## src/rtl/alu_slice_sequencer.sv

```systemverilog
// alu_slice_sequencer
// Runs a W_SLICE*N_SLICES-bit operation through an external combinational
// W_SLICE-bit ALU, one slice per clock, LSB slice first, and presents the
// assembled result with a valid/ready handshake.
// Optional feature: define ALU_SEQ_ZERO_EN to add a registered Zero flag
// that is set when the completed result is all zeros.
module alu_slice_sequencer #(
  parameter int W_SLICE  = 4,
  parameter int N_SLICES = 4
) (
  input  logic                          Clk,
  input  logic                          nReset,
  input  logic                          In_valid,
  output logic                          In_ready,
  input  logic [W_SLICE*N_SLICES-1:0]   OpA,
  input  logic [W_SLICE*N_SLICES-1:0]   OpB,
  input  logic                          Cin,
  input  logic [2:0]                    OpMode,
  output logic [W_SLICE-1:0]            AluA,
  output logic [W_SLICE-1:0]            AluB,
  output logic                          AluCB_in,
  output logic [2:0]                    AluMode,
  input  logic [W_SLICE-1:0]            AluResult,
  input  logic                          AluCB_out,
  output logic                          Out_valid,
  input  logic                          Out_ready,
  output logic [W_SLICE*N_SLICES-1:0]   Res,
  output logic                          Cout
`ifdef ALU_SEQ_ZERO_EN
  ,
  output logic                          Zero
`endif
);

  localparam int W   = W_SLICE * N_SLICES;
  localparam int K_W = (N_SLICES > 1) ? $clog2(N_SLICES) : 1;
  localparam logic [K_W-1:0] K_LAST = K_W'(N_SLICES - 1);

  typedef enum logic [1:0] {
    IDLE = 2'd0,
    RUN  = 2'd1,
    DONE = 2'd2
  } state_t;

  state_t               r_state;
  logic [K_W-1:0]       r_k;
  logic                 r_in_ready;
  logic                 r_out_valid;
  logic [W-1:0]         r_res;
  logic                 r_cout;

  // Latched request and working accumulator (no reset: only read in RUN)
  logic [W-1:0]         r_opa;
  logic [W-1:0]         r_opb;
  logic                 r_cin;
  logic [2:0]           r_mode;
  logic [W-1:0]         r_acc;
  logic                 r_carry;

  logic                 w_run;
  logic                 w_arith;
  logic                 w_last;
  logic                 w_accept;
  logic                 w_cb_in;
  logic [W_SLICE-1:0]   w_slice_a;
  logic [W_SLICE-1:0]   w_slice_b;
  logic [W-1:0]         w_acc_nxt;

  assign w_run    = (r_state == RUN);
  assign w_arith  = (r_mode[2:1] == 2'b00);
  assign w_last   = (r_k == K_LAST);
  assign w_accept = (r_state == IDLE) && In_valid;

  // Select the current operand slices and merge the ALU result into slice k
  always_comb begin
    w_slice_a = '0;
    w_slice_b = '0;
    w_acc_nxt = r_acc;
    for (int i = 0; i < N_SLICES; i++) begin
      if (r_k == K_W'(i)) begin
        w_slice_a = r_opa[i*W_SLICE +: W_SLICE];
        w_slice_b = r_opb[i*W_SLICE +: W_SLICE];
        w_acc_nxt[i*W_SLICE +: W_SLICE] = AluResult;
      end
    end
  end

  // Carry chain only for add/subtract; first slice takes the request carry
  assign w_cb_in = w_arith ? ((r_k == '0) ? r_cin : r_carry) : 1'b0;

  // ALU drive is forced to zero outside RUN (including while in reset)
  assign AluA     = w_run ? w_slice_a : '0;
  assign AluB     = w_run ? w_slice_b : '0;
  assign AluCB_in = w_run ? w_cb_in   : 1'b0;
  assign AluMode  = w_run ? r_mode    : 3'b000;

  assign In_ready  = r_in_ready;
  assign Out_valid = r_out_valid;
  assign Res       = r_res;
  assign Cout      = r_cout;

  // Capture the request on acceptance and accumulate slices while running
  always_ff @(posedge Clk) begin
    if (w_accept) begin
      r_opa  <= OpA;
      r_opb  <= OpB;
      r_cin  <= Cin;
      r_mode <= OpMode;
    end
    if (w_run) begin
      r_acc   <= w_acc_nxt;
      r_carry <= AluCB_out;
    end
  end

`ifdef ALU_SEQ_ZERO_EN
  logic r_zero;
  assign Zero = r_zero;

  // Zero flag is updated together with the result it describes
  always_ff @(posedge Clk or negedge nReset) begin
    if (!nReset) begin
      r_zero <= 1'b0;
    end else if (w_run && w_last) begin
      r_zero <= (w_acc_nxt == '0);
    end
  end
`endif

  // Sequencer FSM with registered handshake and result outputs
  always_ff @(posedge Clk or negedge nReset) begin
    if (!nReset) begin
      r_state     <= IDLE;
      r_k         <= '0;
      r_in_ready  <= 1'b1;
      r_out_valid <= 1'b0;
      r_res       <= '0;
      r_cout      <= 1'b0;
    end else begin
      case (r_state)
        IDLE: begin
          if (In_valid) begin
            r_state    <= RUN;
            r_k        <= '0;
            r_in_ready <= 1'b0;
          end
        end
        RUN: begin
          if (w_last) begin
            r_state     <= DONE;
            r_k         <= '0;
            r_res       <= w_acc_nxt;
            r_cout      <= AluCB_out;
            r_out_valid <= 1'b1;
          end else begin
            r_k <= r_k + 1'b1;
          end
        end
        DONE: begin
          if (Out_ready) begin
            r_state     <= IDLE;
            r_out_valid <= 1'b0;
            r_in_ready  <= 1'b1;
          end
        end
        default: begin
          r_state     <= IDLE;
          r_k         <= '0;
          r_in_ready  <= 1'b1;
          r_out_valid <= 1'b0;
        end
      endcase
    end
  end

endmodule

```

## config.mk

```make
export PLATFORM = asap7
export DESIGN_NAME = alu_slice_sequencer
export DESIGN_NICKNAME = d
export VERILOG_FILES = /design/src/rtl/alu_slice_sequencer.sv
export SDC_FILE = /design/constraint.sdc
export NUM_CORES = 1
export LEC_CHECK = 0
export ABC_AREA = 1
export BUFFER_PORTS_ARGS = -buffer_cell BUFx2_ASAP7_75t_R
export CORE_MARGIN = 1
export CORE_UTILIZATION = 51
export CORNER = TC
export DETAILED_ROUTE_END_ITERATION = 10
export PLACE_DENSITY = 0.78
export SLEW_MARGIN = 5
export SYNTH_ARGS = -nofsm -noshare
export SYNTH_HDL_FRONTEND = slang
export SYNTH_SLANG_ARGS = --single-unit
```

## constraint.sdc

```tcl
# times in ps, capacitances in fF
create_clock -name Clk -period 210 [get_ports Clk]
set_clock_uncertainty 5 [all_clocks]
set_input_delay 31.5 -clock Clk [delete_from_list [all_inputs] [get_ports Clk]]
set_output_delay 31.5 -clock Clk [all_outputs]
set_load 2 [all_outputs]
```

==> impl_metrics.yaml, run 1 <==
critical_path:
  slowest_delay_ps: 71
  crit_required_ps: 174
  worst-path-buf-inv: 3
  arrival_ps: 270
  cp_max_fo: 9
  cp_slowest_cell: "DFFASRHQNx1"
  startpoint_type: "flop"
  cp_top_family: "buffers and inverters"
  crit_chain: "BUFx6f, BUFx12f, NOR3x1, NOR2x1, AOI21x1, BUFx3"
  critPathCaptureType: "output pin"
  criticalPathCategory: "flop to output pin"
timing:
  worst_pin_slew_ps: 75.93
  relSlewSlack_pct: 76.27
  setup_violations: 83
  fin_crit_sh_pct: 146.1
  fmax_mhz: 3260
  fin_crit_ps: 306.8
  rsz0062_at_grt: "true"
  hold_viol: 0
  slew_violations: 0
  worst_slack_ps: -96.78
cts:
  cts_buffers: 9
  clock_path_buffers: 2
  clock_latency_ps: 67
  clk_pin_slew_ps: 37
  htreeDepth: 3
  clock-sinks: 72
  cts-root-buf: "BUFx2"
  cts_tree: "built"
power_and_ir_drop:
  power.density_mw_per_mm2: 37480
  p_leak_nw: 79.00
  irDropWorstVdd_v: 0.01542
hold_path:
  hp-class: "input pin to flop"
detailed_routing:
  firstDrtPassIters: 4
  wl_m4_um: 111
  wl_m2_um: 457
  via_per_inst: 6.045
  drt_iter0_drc: 55
  drc: 0
  vias: 4328
  routedWlPerCell_um: 1.870
  routed_wirelength_um: 1339
  dr_wl_m3_um: 729
  ant_nets: 0
yosys:
  synthesis.area_um2: 54.44
  post-synth-top-count-cell: "OAI21x1"
  synth.distinct_cells: 26
  ys.flop_type: "DFFHQNx1"
  synthDominantCellAreaShare_pct: 26.25
  async_flop_share_pct: 31.94
  synthCells: 368
  ys_warn_count: 1
  ys_top_cells_by_count: "68 x OAI21x1, 54 x NAND2x1, 49 x DFFHQNx1, 34 x NOR2x1, 30 x AOI21x1"
  syn_area_per_cell_um2: 0.1479
  ys_seq_area_share_pct: 42.26
  netlist_top_cells_area: "DFFHQNx1 26%, DFFASRHQNx1 16%, OAI21x1 15%"
  synth_top_area_cell: "DFFHQNx1"
  synth-seq-cells: 72
global_routing:
  grtUsagem3_pct: 25.66
  use_m2_pct: 22.51
  grt_pass1_wl_um: 2160
  grt_max_degree: 16
  grt_usage_pct: 11.26
  grt_pass1_vias: 4362
  grt.m4_usage_pct: 2.883
  overflow: 0
  top_usage_layer: "M3"
placement:
  place_hpwl_um: 752.3
  port_buffers: 75
  placed_cells: 551
  finalWeightedCongestion: 0.5447
  dp_slack_ps: -41.76
die:
  rows: 37
  coreArea_um2: 102.5
  initial_core_util_pct: 53.12
  die_h_um: 12.33
  die-width_um: 12.33
  io-pin-count: 76
  die-area_um2: 152.1
job:
  maxCapViolations: 0
final_layout:
  multi_input_area_um2: 29.67
  instances_no_fill: 716
  drive_above_1_share_pct: 56.54
  fin_nets: 682
  area_growth_pct: 57.66
  nFillCells: 402
  diodes: 0
  regArea_um2: 23.01
outcome:
  status: "complete, but fails checks"
  failed_checks: "negative setup slack"
-- sequential cells by signal (all words and copies together), names as in the netlist --
register	flops
Res	16
r_opa	16
r_opb	16
r_acc	12
r_mode	3
r_k	2
r_state	2
Cout	1
In_ready	1
Out_valid	1
r_carry	1
r_cin	1
-- stage by stage --
stage               hold WS [ps]  total power [mW]  setup TNS, ps  utilization [%]  instance area [um^2]
floorplan                -0.1676             2.026         -350.7                -                 56.40
CTS                       0.8800             3.071          -2598            81.38                 83.41
finish                     4.956             3.217          -3272            83.74                 85.83
global placement           38.67             2.293          -1251            63.54                 65.13
detailed placement         38.62             2.312          -1350            63.54                 65.13
global route              0.7530             3.316          -3807            83.74                 85.83
-- kinds of logic after synthesis --
kind of cell | Yosys count | synth area share, %
DFF | 72 | 42.26
and+or+nand+nor | 141 | 27.53
buffers and inverters | 50 | 8.034
other | 1 | 0.08034
AOI/OAI and AO/OA | 104 | 22.09
-- area by class of cell --
type / instances / area share, %
clock inverters: 3 / 0.2548
clock buffers: 13 / 1.835
repair buffers: 258 / 30.88
tie cells: 23 / 1.172
inverters: 27 / 1.970
multi-input cells: 246 / 34.57
flip-flops and latches: 72 / 26.80
well taps: 74 / 2.514
-- where the power goes --
part           leakage [nW]  internal, mW  switching (mW)
combinational          61.5          1.01           0.989
clock                  2.24         0.140           0.153
sequential             15.3         0.758           0.171
total                  79.0          1.90            1.31
-- cells in the final DEF, fill, tap and decap left out --
| cell | count |
|---|---|
| AND2x2 | 12 |
| AND3x4 | 1 |
| AO21x1 | 3 |
| AO21x2 | 1 |
| AOI21x1 | 30 |
| BUFx10 | 2 |
| BUFx12f | 18 |
| BUFx16f | 2 |
| BUFx2 | 144 |
| BUFx24 | 2 |
| BUFx3 | 68 |
| BUFx4f | 4 |
| BUFx6f | 31 |
| DFFASRHQNx1 | 23 |
| DFFHQNx1 | 49 |
| INVx1 | 4 |
| INVx2 | 17 |
| INVx3 | 6 |
| INVx5 | 3 |
| NAND2x1 | 26 |
| NAND2x2 | 32 |
| NAND3x1 | 1 |
| NOR2x1 | 28 |
| NOR2x2 | 16 |
| NOR3x1 | 22 |
| NOR3x2 | 3 |
| OA21x2 | 1 |
| OAI21x1 | 68 |
| OAI22x1 | 1 |
| OR3x1 | 1 |
| TIEHIx1 | 23 |
-- repair_timing --
item	CTS	global route
hold buffers	85	1
gates resized for setup	105	43
gates cloned	16	0
hold endpoints to repair	86	1
endpoints found under the setup margin	92	103
pin swaps	35	26
setup buffers	33	21
-- worst min-delay path, cell delays in order --
cell and delay (ps):
BUFx2 15, BUFx2 26, NOR2x2 14, NOR2x2 10
-- layer usage --
layer | part of all wire [%] | vias to the layer above
M1 | - | 1703
M2 | 34 | 2366
M3 | 54 | 218
M4 | 8.3 | 41
M5 | 3.0 | 0
M6 | 0 | 0
M7 | 0 | -
-- worst paths after layout --
kind | from | end | slack [ps] | depth (start not counted)
min in group asynchronous | nReset | Res[10] | 10 | 5
worst max-delay path | r_k[1] | AluB[2] | -97 | 6
worst min register to register | r_opb[2] | r_opb[2] | 48 | 1
worst max register to register | r_k[1] | Res[14] | -56 | 9
worst min-delay path | AluResult[0] | Res[12] | 5 | 4
max in group asynchronous | nReset | In_ready | 122 | 5
Power figures use the tool's default switching activity.
==> run 2, diff against run 1 <==
--- a/config.mk
+++ b/config.mk
@@ -8,10 +8,10 @@
 export ABC_AREA = 1
 export BUFFER_PORTS_ARGS = -buffer_cell BUFx2_ASAP7_75t_R
 export CORE_MARGIN = 1
-export CORE_UTILIZATION = 51
+export CORE_UTILIZATION = 60
 export CORNER = TC
 export DETAILED_ROUTE_END_ITERATION = 10
-export PLACE_DENSITY = 0.78
+export PLACE_DENSITY = 0.86
 export SLEW_MARGIN = 5
 export SYNTH_ARGS = -nofsm -noshare
 export SYNTH_HDL_FRONTEND = slang
==> constraint.sdc (replaced) <==
# times in ps, capacitances in fF
create_clock -name Clk -period 355 [get_ports Clk]
set_clock_uncertainty 5 [all_clocks]
set_input_delay 53.25 -clock Clk [delete_from_list [all_inputs] [get_ports Clk]]
set_output_delay 53.25 -clock Clk [all_outputs]
set_load 2 [all_outputs]
==> impl_metrics.yaml, run 2 (synthesis results as in run 1) <==
outcome:
  status: "finished, final reports clean"
final_layout:
  layout_common_cells: "125 x BUFx2, 68 x OAI21x1, 55 x NAND2x1"
  drive_above_1_share_pct: 34.12
  regArea_um2: 23.01
  area_growth_pct: 20.70
  diodes: 0
  nFillCells: 421
  utilization_pct: 75.75
  final_common_cell: "BUFx2"
  multi_input_area_um2: 27.10
  fin_nets: 550
die:
  coreArea_um2: 86.75
  io-pin-count: 76
  die-area_um2: 132.8
  initial_core_util_pct: 62.76
  die_h_um: 11.53
  rows: 34
  die-width_um: 11.53
critical_path:
  crit_chain: "BUFx6f, BUFx3, NOR3x1, NOR2x1, AOI21x1, BUFx2"
  startpoint_type: "flop"
  critPathCaptureType: "output pin"
  arrival_ps: 283
  r2r_end: "r_opb[0]"
  cp_slowest_cell: "DFFASRHQNx1"
  crit_required_ps: 297
  criticalPathCategory: "flop to output pin"
  r2r_cells: 6
  cp_max_fo: 15
  slowest_delay_ps: 65
  reg2reg_slack_ps: 37
  r2r_start: "r_state[1]"
placement:
  dp_slack_ps: 73.46
  port_buffers: 75
  place_hpwl_um: 672.4
  finalWeightedCongestion: 0.5332
global_routing:
  grt_pass1_vias: 3367
  grt_usage_pct: 8.718
  overflow: 0
  grt_pass1_wl_um: 1509
  grt_max_degree: 74
detailed_routing:
  vias: 3543
  drc: 0
  routed_wirelength_um: 948
  drt_iter0_drc: 83
  routedWlPerCell_um: 1.640
  via_per_inst: 6.130
  firstDrtPassIters: 4
  ant_nets: 0
cts:
  cts-root-buf: "BUFx2"
  clk_pin_slew_ps: 34
  clock_latency_ps: 64
  clock_path_buffers: 2
  clock-sinks: 72
  cts_tree: "built"
  htreeDepth: 3
  cts_buffers: 9
timing:
  fin_crit_sh_pct: 96.03
  fmax_mhz: 2933
  relSlewSlack_pct: 32.54
  rsz0062_at_grt: "false"
  hold_viol: 0
  worst_pin_slew_ps: 215.9
  setup_violations: 0
  tns_ps: 0
  slew_violations: 0
  fin_crit_ps: 340.9
  worst_slack_ps: 14.09
power_and_ir_drop:
  p_leak_nw: 48.10
  irDropWorstVdd_v: 0.005901
  power.density_mw_per_mm2: 21520
hold_path:
  holdPathStages: 3
  hp-class: "input pin to flop"
  min_to: "In_ready"
  hp-start: "Out_ready"
job:
  maxCapViolations: 0
run 2: cell count changes in the layout (fill, tap and decap cells not counted), moves of 16 or more:
cell	before	now
BUFx6f	31	5
BUFx12f	18	0
NAND2x1	26	55
INVx1	4	21
INVx2	17	1
BUFx2	144	125
NAND2x2	32	3
BUFx3	68	8
run 2: worst max-delay path by stage:
stage	startpoint	endpoint	slack [ps]
floorplan	r_k[0]	AluCB_in	102
detailed placement	r_k[1]	AluA[0]	73
CTS	r_state[0]	AluB[3]	3
finish	r_k[0]	AluB[2]	14
global route	r_state[0]	AluB[0]	3
global placement	r_k[0]	AluA[3]	75
run 2: metrics by stage:
step | total power [mW] | instances | instance area, um^2 | hold WS (ps)
after floorplan | 1.167 | 390 | 55.40 | 21.58
after global placement | 1.238 | 518 | 60.67 | 46.41
after detailed placement | 1.248 | 518 | 60.67 | 47.87
after CTS | 1.399 | 552 | 63.63 | 0.1025
after global routing | 1.466 | 578 | 65.71 | 0.9566
final | 1.414 | 578 | 65.71 | 5.962
run 2: critical path, delay by kind of cell (launching register included):
family	cells	cell delay, ps
buffers and inverters	3	90
DFF	1	65
AOI/OAI and AO/OA	1	11
and+or+nand+nor	2	44
run 2: layout make-up:
type | instances | share of cell area (%)
Clock buffer | 15 | 2.263
Clock inverter | 1 | 0.1109
Inverter | 27 | 2.108
Multi-Input combinational cell | 246 | 41.25
Sequential cell | 72 | 35.01
Tap cell | 68 | 3.018
Tie cell | 23 | 1.531
Timing Repair Buffer | 126 | 14.71
run 2: what timing repair did:
item                                   in CTS  in global routing
pin swaps                                   0                  1
setup endpoints to repair                   5                 12
gates resized for setup                     1                  0
gates cloned                                0                  1
setup buffers                               1                  4
endpoints found under the hold margin      38                 21
hold buffers                               17                 21
run 2: where the power goes:
group          total [mW]  switching [mW]  internal, mW
clock network       0.152          0.0817        0.0698
logic               0.722           0.452         0.270
registers           0.541          0.0923         0.448
run 2: layer usage:
| metal | up-vias | GRT usage, % | wire (um) |
|---|---|---|---|
| M1 | 1441 | - | - |
| M2 | 1901 | 18.65 | 358 |
| M3 | 161 | 16.50 | 462 |
| M4 | 40 | 4.154 | 85 |
| M5 | 0 | 3.740 | 41 |
| M6 | 0 | 0 | 0 |
| M7 | - | 0 | 0 |
==> run 3, diff against run 2 <==
--- a/config.mk
+++ b/config.mk
@@ -8,10 +8,10 @@
 export ABC_AREA = 1
 export BUFFER_PORTS_ARGS = -buffer_cell BUFx2_ASAP7_75t_R
 export CORE_MARGIN = 1
-export CORE_UTILIZATION = 60
+export CORE_UTILIZATION = 51
 export CORNER = TC
 export DETAILED_ROUTE_END_ITERATION = 10
-export PLACE_DENSITY = 0.86
+export PLACE_DENSITY = 0.78
 export SLEW_MARGIN = 5
 export SYNTH_ARGS = -nofsm -noshare
 export SYNTH_HDL_FRONTEND = slang
==> constraint.sdc (replaced) <==
# times in ps, capacitances in fF
create_clock -name Clk -period 282 [get_ports Clk]
set_clock_uncertainty 5 [all_clocks]
set_input_delay 42.3 -clock Clk [delete_from_list [all_inputs] [get_ports Clk]]
set_output_delay 42.3 -clock Clk [all_outputs]
set_load 2 [all_outputs]
==> impl_metrics.yaml, run 3 (synthesis results as in run 1) <==
critical_path:
  arrival_ps: 263
  critPathCaptureType: "output pin"
  reg2reg_slack_ps: 9
  criticalPathCategory: "flop to output pin"
  crit_required_ps: 235
  cp_max_fo: 11
  startpoint_type: "flop"
final_layout:
  drive_above_1_share_pct: 37.48
  instances_no_fill: 605
  final_common_cell: "BUFx2"
  area_growth_pct: 25.95
  layout_common_cells: "118 x BUFx2, 68 x OAI21x1, 54 x NAND2x1"
  fin_area_um2: 68.57
  diodes: 0
  fin_nets: 571
cts:
  clock_path_buffers: 2
  clock-sinks: 72
  clk_pin_slew_ps: 35
  cts_tree: "built"
  cts_buffers: 9
  clock_latency_ps: 63
  cts-root-buf: "BUFx2"
  htreeDepth: 3
die:
  rows: 37
  coreArea_um2: 102.5
  die_h_um: 12.33
  io-pin-count: 76
  die-area_um2: 152.1
  die-width_um: 12.33
  initial_core_util_pct: 53.12
timing:
  fin_crit_ps: 309.8
  slew_violations: 0
  fin_crit_sh_pct: 109.9
  worst_slack_ps: -27.83
  worst_pin_slew_ps: 76.80
  fmax_mhz: 3228
  hold_viol: 0
  setup_violations: 12
  tns_ps: -245.4
  rsz0062_at_grt: "true"
  relSlewSlack_pct: 76.00
outcome:
  failed_checks: "negative setup slack"
  status: "complete, but fails checks"
global_routing:
  grt_pass1_wl_um: 1610
  grt_usage_pct: 8.210
  overflow: 0
  grt_pass1_vias: 3521
  grt_max_degree: 24
power_and_ir_drop:
  power.density_mw_per_mm2: 27130
  p_leak_nw: 52.06
  irDropWorstVdd_v: 0.008524
  total_power_mw: 1.860
detailed_routing:
  drc: 0
  ant_nets: 0
  vias: 3600
  via_per_inst: 5.950
  routed_wirelength_um: 959
  routedWlPerCell_um: 1.585
  drt_iter0_drc: 81
  firstDrtPassIters: 3
placement:
  placed_cells: 533
  placed_area_um2: 61.86
  port_buffers: 75
  place_hpwl_um: 703.6
  finalWeightedCongestion: 0.5380
  dp_slack_ps: -3.026
hold_path:
  hp-class: "input pin to flop"
job:
  maxCapViolations: 0
## run 3: layer usage
metal  wire (um)  GRT usage [%]  part of all wire, %  vias up
M6             0              0                    0        0
M1             -              -                    -     1483
M3           458          16.18                   48      194
M7             0              0                    0        -
M5            34          2.460                  3.5        0
M4           113          3.861                   12       38
M2           352          17.82                   37     1885
## run 3: cell type report
class | count | area [um^2]
tie | 23 | 1.006
clock buffer | 15 | 1.298
clock inverter | 1 | 0.1021
fill | 505 | 33.93
tap | 74 | 2.158
timing repair buffer | 147 | 12.25
sequential | 72 | 23.01
inverter | 27 | 1.414
multi-input combinational | 246 | 27.34
## run 3: worst paths after layout
check	cells past startpoint	end	start
setup reg to reg	6	r_opb[5]	r_state[1]
max in group asynchronous	5	Cout	nReset
hold reg to reg	1	r_cin	r_cin
hold / removal	3	Res[13]	AluResult[1]
min in group asynchronous	4	r_k[1]	nReset
setup / recovery	6	AluA[0]	r_k[1]
## run 3: through the flow
step | hold slack, ps | util (%)
floorplan | 10.63 | -
global placement | 46.43 | 60.36
detailed placement | 46.93 | 60.36
CTS | 1.891 | 66.69
global route | 0.2382 | 66.90
finish | 4.639 | 66.90
## run 3: repair_timing
item | CTS | global route
setup buffers | 9 | 1
cloned | 1 | 0
setup endpoints to repair | 20 | 20
pin swaps | 8 | 6
endpoints found under the hold margin | 63 | 1
hold buffers | 44 | 1
gates resized for setup | 28 | 1
## run 3: where the power goes
| group | internal [mW] | switching [mW] |
|---|---|---|
| Sequential | 0.565 | 0.113 |
| Clock | 0.0693 | 0.104 |
| Combinational | 0.413 | 0.597 |
| Total | 1.05 | 0.813 |
## run 3: worst max-delay path, cell delays in order, from the launching register on
cell and delay [ps]:
DFFASRHQNx1 71, BUFx6f 30, BUFx12f 24, NOR3x1 18
NOR2x1 14, AOI21x1 15, BUFx3 21
